[config.mk]
export PLATFORM = asap7
export DESIGN_NAME = sevenseg_scan_ctrl
export DESIGN_NICKNAME = d
export VERILOG_FILES = /design/src/rtl/sevenseg_pkg.sv /design/src/rtl/hex_to_7seg.sv /design/src/rtl/sevenseg_scan_ctrl.sv
export SDC_FILE = /design/constraint.sdc
export NUM_CORES = 1
export LEC_CHECK = 0
export BUFFER_PORTS_ARGS = -buffer_cell BUFx2_ASAP7_75t_R
export CAP_MARGIN = 40
export CORE_ASPECT_RATIO = 1.5
export CORE_MARGIN = 2
export CORE_UTILIZATION = 55
export CORNER = TC
export DETAILED_ROUTE_END_ITERATION = 12
export PLACE_DENSITY_LB_ADDON = 0.2
export SYNTH_ARGS = -nofsm -noshare
export SYNTH_HDL_FRONTEND = slang
export SYNTH_SLANG_ARGS = --single-unit
[constraint.sdc]
# times in ps, capacitances in fF
create_clock -name clk -period 640 [get_ports clk]
set_input_delay 32 -clock clk [delete_from_list [all_inputs] [get_ports clk]]
set_output_delay 32 -clock clk [all_outputs]
set_load 2 [all_outputs]
[src/rtl/sevenseg_pkg.sv]
// Shared definitions for the seven-segment scan controller.
// Active-low segment patterns {g,f,e,d,c,b,a} and scan state encoding.
package sevenseg_pkg;

    localparam int NDIG = 4;

    localparam logic [6:0] SEG_0   = 7'h40;
    localparam logic [6:0] SEG_1   = 7'h79;
    localparam logic [6:0] SEG_2   = 7'h24;
    localparam logic [6:0] SEG_3   = 7'h30;
    localparam logic [6:0] SEG_4   = 7'h19;
    localparam logic [6:0] SEG_5   = 7'h12;
    localparam logic [6:0] SEG_6   = 7'h02;
    localparam logic [6:0] SEG_7   = 7'h78;
    localparam logic [6:0] SEG_8   = 7'h00;
    localparam logic [6:0] SEG_9   = 7'h10;
    localparam logic [6:0] SEG_A   = 7'h08;
    localparam logic [6:0] SEG_B   = 7'h03;
    localparam logic [6:0] SEG_C   = 7'h46;
    localparam logic [6:0] SEG_D   = 7'h21;
    localparam logic [6:0] SEG_E   = 7'h06;
    localparam logic [6:0] SEG_F   = 7'h0E;
    localparam logic [6:0] SEG_OFF = 7'h7F;

    typedef enum logic {
        BLANK = 1'b0,
        DRIVE = 1'b1
    } scan_state_t;

endpackage

[src/rtl/hex_to_7seg.sv]
// Combinational nibble to active-low seven-segment decoder.
// Shared by all four digits through the scan controller's digit mux.
module hex_to_7seg
    import sevenseg_pkg::*;
(
    input  logic [3:0] nib,
    output logic [6:0] seg
);

    // Table lookup of the segment pattern for one hex nibble
    always_comb begin
        seg = SEG_OFF;
        unique case (nib)
            4'h0: seg = SEG_0;
            4'h1: seg = SEG_1;
            4'h2: seg = SEG_2;
            4'h3: seg = SEG_3;
            4'h4: seg = SEG_4;
            4'h5: seg = SEG_5;
            4'h6: seg = SEG_6;
            4'h7: seg = SEG_7;
            4'h8: seg = SEG_8;
            4'h9: seg = SEG_9;
            4'hA: seg = SEG_A;
            4'hB: seg = SEG_B;
            4'hC: seg = SEG_C;
            4'hD: seg = SEG_D;
            4'hE: seg = SEG_E;
            4'hF: seg = SEG_F;
        endcase
    end

endmodule

[src/rtl/sevenseg_scan_ctrl.sv]
// Four-digit common-anode scan controller with blanking guard,
// frame-synchronous value commit and leading-zero suppression.
module sevenseg_scan_ctrl
    import sevenseg_pkg::*;
#(
    parameter int DIV   = 50000,
    parameter int GUARD = 16
) (
    input  logic        clk,
    input  logic        reset,
    input  logic        load,
    input  logic [15:0] d,
    input  logic [3:0]  dp_in,
    input  logic        blank_lz,
    output logic [6:0]  seg,
    output logic        dp,
    output logic [3:0]  an,
    output logic        frame_done
);

    localparam int CMAX = (DIV > GUARD) ? DIV : GUARD;
    localparam int CW   = (CMAX > 1) ? $clog2(CMAX) : 1;
    localparam logic [CW-1:0] DIV_END   = CW'(DIV - 1);
    localparam logic [CW-1:0] GUARD_END = CW'(GUARD - 1);

    scan_state_t   state, state_n;
    logic [CW-1:0] cnt, cnt_n;
    logic [1:0]    idx, idx_n;
    logic [19:0]   shadow, shadow_n;
    logic [19:0]   disp, disp_n;
    logic          pend, pend_n;
    logic          commit;
    logic [3:0]    nib;
    logic          lz_hit;
    logic          dp_bit;
    logic [6:0]    dec;
    logic [6:0]    seg_n;
    logic [3:0]    an_n;
    logic          dp_n;
    logic          fd_n;

    // Scan sequencing: BLANK guard then DRIVE for each digit in turn
    always_comb begin
        state_n = state;
        cnt_n   = cnt + 1'b1;
        idx_n   = idx;
        if (state == BLANK) begin
            if (cnt == GUARD_END) begin
                state_n = DRIVE;
                cnt_n   = '0;
            end
        end else if (cnt == DIV_END) begin
            state_n = BLANK;
            cnt_n   = '0;
            idx_n   = idx + 2'd1;
        end
    end

    assign commit = (state == DRIVE) && (idx == 2'd3) && (cnt == DIV_END);

    // Load capture and frame-boundary commit; a load on the commit
    // cycle bypasses the shadow so it is never lost or delayed
    always_comb begin
        shadow_n = shadow;
        pend_n   = pend;
        disp_n   = disp;
        if (load) begin
            shadow_n = {dp_in, d};
        end
        if (commit) begin
            pend_n = 1'b0;
            if (load) begin
                disp_n = {dp_in, d};
            end else if (pend) begin
                disp_n = shadow;
            end
        end else if (load) begin
            pend_n = 1'b1;
        end
    end

    // Select the nibble, dp bit and zero-run flag for the next digit
    always_comb begin
        nib    = disp_n[3:0];
        dp_bit = disp_n[16];
        lz_hit = 1'b0;
        unique case (idx_n)
            2'd0: begin
                nib    = disp_n[3:0];
                dp_bit = disp_n[16];
                lz_hit = 1'b0;
            end
            2'd1: begin
                nib    = disp_n[7:4];
                dp_bit = disp_n[17];
                lz_hit = (disp_n[15:4] == 12'h000);
            end
            2'd2: begin
                nib    = disp_n[11:8];
                dp_bit = disp_n[18];
                lz_hit = (disp_n[15:8] == 8'h00);
            end
            2'd3: begin
                nib    = disp_n[15:12];
                dp_bit = disp_n[19];
                lz_hit = (disp_n[15:12] == 4'h0);
            end
        endcase
    end

    hex_to_7seg u_dec (
        .nib (nib),
        .seg (dec)
    );

    // Next registered output values, aligned with the next state
    always_comb begin
        seg_n = SEG_OFF;
        an_n  = 4'hF;
        dp_n  = 1'b1;
        fd_n  = 1'b0;
        if (state_n == DRIVE) begin
            seg_n = (blank_lz && lz_hit) ? SEG_OFF : dec;
            an_n  = ~(4'b0001 << idx_n);
            dp_n  = ~dp_bit;
            fd_n  = (idx_n == 2'd3) && (cnt_n == DIV_END);
        end
    end

    // State, data and output registers
    always_ff @(posedge clk or posedge reset) begin
        if (reset) begin
            state      <= BLANK;
            cnt        <= '0;
            idx        <= 2'd0;
            shadow     <= '0;
            disp       <= '0;
            pend       <= 1'b0;
            seg        <= SEG_OFF;
            an         <= 4'hF;
            dp         <= 1'b1;
            frame_done <= 1'b0;
        end else begin
            state      <= state_n;
            cnt        <= cnt_n;
            idx        <= idx_n;
            shadow     <= shadow_n;
            disp       <= disp_n;
            pend       <= pend_n;
            seg        <= seg_n;
            an         <= an_n;
            dp         <= dp_n;
            frame_done <= fd_n;
        end
    end

endmodule

==> impl_metrics.env, run 1 <==
export IMPL_grt_overflow=0
export IMPL_hold_path_class="in2reg"
export IMPL_drt_iter0_markers=150
export IMPL_peakVddDrop_mv=1.364
export IMPL_synth_distinct_cells=33
export IMPL_yosys_area_top_type_share=0.4665
export IMPL_routedWlPerCell_microns=1.813
export IMPL_finalHoldViolations=0
export IMPL_tns_ps=0
export IMPL_synth_top_cell_by_area="DFFASRHQNx1"
export IMPL_dp_cells=592
export IMPL_ant_nets=0
export IMPL_portBuffers=36
export IMPL_grt_pass1_wl_mm=1.846
export IMPL_arrival_ps=543
export IMPL_area_delta_synth_final_pct=16.74
export IMPL_synth_seq_cells=73
export IMPL_die_w_microns=12.48
export IMPL_clock_path_buffers=2
export IMPL_start_util=0.5670
export IMPL_row_count=46
export IMPL_first_pass_iters=4
export IMPL_p_leak_nw=48.57
export IMPL_cts_buffers_inserted=9
export IMPL_netlist_area_sq_um=59.33
export IMPL_crit_type="reg2reg"
export IMPL_diodes=0
export IMPL_fin_util=0.6619
export IMPL_cap_violations=0
export IMPL_drt_total_wl_mm=1.131
export IMPL_nFillCells=567
export IMPL_coreArea_sq_um=104.6
export IMPL_die_h_microns=16.72
export IMPL_synthCells=412
export IMPL_grt_max_degree=55
export IMPL_insertion_delay_ps=63
export IMPL_fmax_mhz=2055
export IMPL_ys_warn_count=1
export IMPL_synth_async_sr_flop_share=1.000
export IMPL_fin_crit_sh=0.7604
export IMPL_via_count=4080
export IMPL_slew_headroom=0.3557
export IMPL_ios=37
export IMPL_final_layout_size_suffix_gt1_frac=0.3102
export IMPL_cp_end_kind="flip-flop"
export IMPL_avgSynthCellArea_sq_um=0.1440
export IMPL_place_ws_ps=160.4
export IMPL_fin_cells=624
export IMPL_post_drt_via_cell_ratio=6.538
export IMPL_fin_crit_ps=486.6
export IMPL_start_kind="flip-flop"
export IMPL_final_nets=551
export IMPL_worst_ep_required_time_ps=697
export IMPL_report_final_slew_viol_count=0
export IMPL_finalSetupViolations=0
export IMPL_cts_root_buf="BUFx4"
export IMPL_regArea_sq_um=27.67
export IMPL_drc=0
export IMPL_synth_area_top_cells="DFFASRHQNx1 (47%), OA21x2 (5.8%), NAND2x1 (5.8%)"
export IMPL_path_clk_slew_ps=23
export IMPL_ys_flop_type="DFFASRHQNx1"
export IMPL_dpl_hpwl_microns=878.9
export IMPL_status="completed"
export IMPL_cts_setup_buffers=0
export IMPL_h_tree_depth=3
export IMPL_p_total_w=0.0002396
export IMPL_grt_usage=0.06752
export IMPL_setup_slack_ps=153.4
export IMPL_finClkSkew_ps=4.065
export IMPL_seq_area_frac_synth=0.4665
export IMPL_cts_tree="built"
export IMPL_powerDensity_mw_per_mm2=3460
export IMPL_grt_pass1_vias=3793
export IMPL_cts_num_sinks=73
export IMPL_rsz0062_at_grt="no"
export IMPL_multi_input_area_sq_um=27.19
export IMPL_dieArea_sq_um=208.6
export IMPL_final_cell_mix="DFFASRHQNx1 (73), TIEHIx1 (73), INVx1 (58)"
export IMPL_worst_path_max_fanout=12
export IMPL_gp_congestion=0.6143
export IMPL_worstMarginPinSlew_ps=206.2
==> flip-flops by register name (all words and copies together) (netlist names) <==
signal,flops
idx,2
state,1
disp,20
frame_done,1
dp,1
cnt,16
pend,1
an,4
seg,7
shadow,20
==> cell usage after synthesis (all sizes together) (5+ instances only) <==
library cell	instances
AND2	20
AND3	16
AND4	6
AND5	5
AO21	25
AO221	7
BUF	23
DFFASRHQN	73
INV	59
NAND2	39
NOR2	14
NOR3	5
OA21	34
OA211	5
OAI21	12
OR2	12
OR3	14
OR4	8
OR5	6
XNOR2	9
==> where the power goes <==
part | total (W) | internal, W | switching (W)
Clock | 0.0000954 | 0.0000509 | 0.0000445
Sequential | 0.000110 | 0.000107 | 0.00000259
Combinational | 0.0000342 | 0.0000151 | 0.0000190
Total | 0.000240 | 0.000173 | 0.0000661
==> metal layers <==
metal	vias to the layer above	track usage	wire, microns
M7	-	0	0
M6	0	0	0
M5	0	0.02735	52
M4	44	0.01555	75
M3	227	0.1498	626
M2	2265	0.1327	378
M1	1544	-	-
==> worst max-delay path, stage by stage, from the launching register on <==
cell	delay (ps)
DFFASRHQNx1	83
OR4x1	59
OR5x1	81
NOR3x1	65
AO21x1	36
OA211x2	49
AND3x1	38
XNOR2x2	37
AO221x1	28
==> kinds of logic after synthesis <==
group | share of synthesized area
compound gates | 0.1922
xor+xnor | 0.03514
fa+ha+maj | 0.002212
buf+inv | 0.07447
flops | 0.4665
other cells | 0.0007373
simple gates | 0.2288
==> what timing repair did <==
item	4_1_cts	5_1_grt
gates resized for setup	0	0
hold buffers	16	0
setup endpoints to repair	0	0
endpoints found under the hold margin	25	0
==> metrics by stage <==
stage | hold slack, ps | cell area, sq um
after CTS | 2.866 | 69.26
after global routing | 1.906 | 69.26
after global placement | 57.80 | 66.22
final | 3.604 | 69.26
after detailed placement | 58.23 | 66.22
after floorplan | 38.23 | 62.48
==> path summary, 6_finish.rpt <==
kind | depth (start not counted) | end | from | slack, ps
hold / removal | 2 | pend | load | 4
max in group asynchronous | 4 | an[0] | reset | 484
hold reg to reg | 1 | disp[14] | disp[14] | 61
setup / recovery | 8 | seg[1] | cnt[0] | 153
setup reg to reg | 8 | seg[1] | cnt[0] | 153
min in group asynchronous | 3 | shadow[12] | reset | 6
==> cell type report <==
class,instances,area share
Sequential cell,73,0.3996
Timing Repair Buffer,55,0.05853
Multi-Input combinational cell,256,0.3926
Tap cell,92,0.03874
Tie cell,73,0.04611
Inverter,59,0.03747
Clock buffer,15,0.02589
Clock inverter,1,0.001053
No activity file was read; power rests on OpenSTA's default activity.
==> inputs of run 2 (changes only) <==
--- a/config.mk
+++ b/config.mk
@@ -5,6 +5,7 @@
 export SDC_FILE = /design/constraint.sdc
 export NUM_CORES = 1
 export LEC_CHECK = 0
+export ABC_AREA = 1
 export BUFFER_PORTS_ARGS = -buffer_cell BUFx2_ASAP7_75t_R
 export CAP_MARGIN = 40
 export CORE_ASPECT_RATIO = 1.5
==> constraint.sdc (replaced) <==
# times in ps, capacitances in fF
create_clock -name clk -period 445 [get_ports clk]
set_input_delay 22.25 -clock clk [delete_from_list [all_inputs] [get_ports clk]]
set_output_delay 22.25 -clock clk [all_outputs]
set_load 2 [all_outputs]
==> run 2 against run 1 <==
First-iteration DRC count decreased by 43%. Synthesized cell count increased by 25%. Flip-flop and latch count unchanged. Cell count increased by 25%. Non-clock buffer count increased by 39. Sequential power increased by 36%. Via count increased by 11%. Total power increased by 44%. Clock-buffer cell count increased by 1. Largest power group is now clock. Highest routed layer unchanged.
==> impl_metrics.env, run 2 <==
export IMPL_die_h_microns=17.72
export IMPL_dieArea_sq_um=232.9
export IMPL_final_common_cell="INVx1"
export IMPL_path_clk_slew_ps=23
export IMPL_nFillCells=693
export IMPL_grt_pass1_vias=4381
export IMPL_dp_cells=724
export IMPL_status="completed"
export IMPL_fin_crit_ps=427.3
export IMPL_ant_nets=0
export IMPL_crit_type="reg2reg"
export IMPL_gp_congestion=0.5548
export IMPL_slew_headroom=0.2104
export IMPL_drt_iter0_markers=85
export IMPL_start_kind="flip-flop"
export IMPL_finalSetupViolations=0
export IMPL_ys_warn_count=1
export IMPL_finalHoldViolations=0
export IMPL_final_layout_size_suffix_gt1_frac=0.2805
export IMPL_final_cell_mix="INVx1 (81), DFFASRHQNx1 (73), TIEHIx1 (73)"
export IMPL_via_count=4545
export IMPL_diodes=0
export IMPL_first_pass_iters=2
export IMPL_finClkSkew_ps=4.104
export IMPL_h_tree_depth=3
export IMPL_yosys_area_top_type_share=0.4009
export IMPL_worst_path_max_fanout=5
export IMPL_grt_overflow=0
export IMPL_grt_usage=0.06657
export IMPL_coreArea_sq_um=122.5
export IMPL_synthCells=517
export IMPL_tns_ps=0
export IMPL_ys_flop_type="DFFASRHQNx1"
export IMPL_synth_distinct_cells=33
export IMPL_fin_cells=781
export IMPL_post_drt_via_cell_ratio=5.819
export IMPL_cp_end_kind="flip-flop"
export IMPL_area_delta_synth_final_pct=19.96
export IMPL_start_util=0.5636
export IMPL_hold_path_class="in2async"
export IMPL_place_ws_ps=2.000
export IMPL_grt_pass1_wl_mm=2.087
export IMPL_synth_common_cells="INVx1 (82), DFFASRHQNx1 (73), NAND2x1 (67)"
export IMPL_portBuffers=36
export IMPL_synth_area_top_cells="DFFASRHQNx1 (40%), NAND2x1 (8.5%), NOR2x1 (8.0%)"
export IMPL_drc=0
export IMPL_insertion_delay_ps=63
export IMPL_cts_buffers_inserted=9
export IMPL_setup_slack_ps=17.66
export IMPL_fin_crit_sh=0.9603
export IMPL_ios=37
export IMPL_drt_total_wl_mm=1.263
export IMPL_netlist_area_sq_um=69.02
export IMPL_cts_root_buf="BUFx4"
export IMPL_peakVddDrop_mv=1.368
export IMPL_powerDensity_mw_per_mm2=4176
export IMPL_worstMarginPinSlew_ps=252.7
export IMPL_seq_area_frac_synth=0.4009
export IMPL_synth_top_cell_by_area="DFFASRHQNx1"
export IMPL_final_nets=700
export IMPL_routedWlPerCell_microns=1.617
export IMPL_fmax_mhz=2340
export IMPL_avgSynthCellArea_sq_um=0.1335
export IMPL_row_count=50
export IMPL_dpl_hpwl_microns=989.4
export IMPL_worst_ep_required_time_ps=491
export IMPL_cts_tree="built"
export IMPL_die_w_microns=13.15
export IMPL_cap_violations=0
export IMPL_p_leak_nw=65.60
export IMPL_grt_max_degree=52
export IMPL_clock_path_buffers=2
export IMPL_synth_most_common_cell="INVx1"
export IMPL_rsz0062_at_grt="no"
export IMPL_report_final_slew_viol_count=0
export IMPL_top_regs="disp (20), shadow (20), cnt (16)"
export IMPL_synth_seq_cells=73
export IMPL_synth_async_sr_flop_share=1.000
export IMPL_cts_num_sinks=73
export IMPL_arrival_ps=474
## run 2: worst max-delay path: stages (launching register included)
cell         delay, ps
DFFASRHQNx1         75
NOR2x2              26
NAND2x2             26
NOR2x2              25
NAND2x1             28
OAI21x1             19
NAND2x1             38
NOR2x2              27
BUFx3               27
AOI21x1             22
AND2x4              29
NAND2x2             14
NAND2x2             13
AOI21x1             23
NAND2x2             14
## run 2: layout make-up
class	count	area, sq um	area share
multi-input cells	338	35.60	0.4300
inverters	87	3.966	0.04790
well taps	100	2.916	0.03522
clock buffers	16	2.027	0.02448
flip-flops and latches	73	27.67	0.3342
tie cells	73	3.193	0.03856
repair buffers	94	7.421	0.08963
## run 2: what timing repair did
item                                   CTS  global route
setup buffers                            0            16
setup endpoints to repair                0             6
gates resized for setup                  0             1
hold buffers                            25             0
endpoints found under the hold margin   20             0
## run 2: metrics by stage
stage	total power, W	utilization	hold slack [ps]	cell area (sq um)
floorplan	0.0001884	-	29.40	72.17
global placement	0.0001951	0.6325	47.73	77.46
detailed placement	0.0001955	0.6325	48.08	77.46
CTS	0.0003468	0.6639	8.601	81.31
global route	0.0003566	0.6761	7.746	82.80
finish	0.0003458	0.6761	9.653	82.80
## run 2: kinds of logic (layout without fill, tap and decap cells)
logic type,count (synthesis),in the layout,share of synthesized area
flops,73,73,0.4009
buf+inv,105,197,0.08259
simple gates,211,211,0.3139
compound gates,115,115,0.1741
xor+xnor,12,12,0.02788
other cells,1,73,0.0006337
## run 2: power by group
part / internal (W) / switching (W)
Sequential: 0.000146 / 0.00000359
Clock: 0.0000836 / 0.0000669
Combinational: 0.0000200 / 0.0000255
## run 2: path summary, 6_finish.rpt
| path | slack [ps] | start | end | cells after the start |
|---|---|---|---|---|
| worst max-delay path | 18 | cnt[0] | seg[3] | 14 |
| worst min register to register | 57 | shadow[12] | shadow[12] | 1 |
| max in group asynchronous | 311 | reset | disp[7] | 3 |
| min in group clk | 10 | d[0] | shadow[0] | 4 |
| worst min-delay path | 10 | reset | shadow[16] | 2 |
| worst max register to register | 18 | cnt[0] | seg[3] | 14 |
## run 2: routing by layer
metal,wire length [microns],GRT usage,part of all wire
M7,0,0,0
M6,0,0,0
M5,34,0.01965,0.027
M3,726,0.1546,0.57
M2,444,0.1300,0.35
M4,58,0.01436,0.046
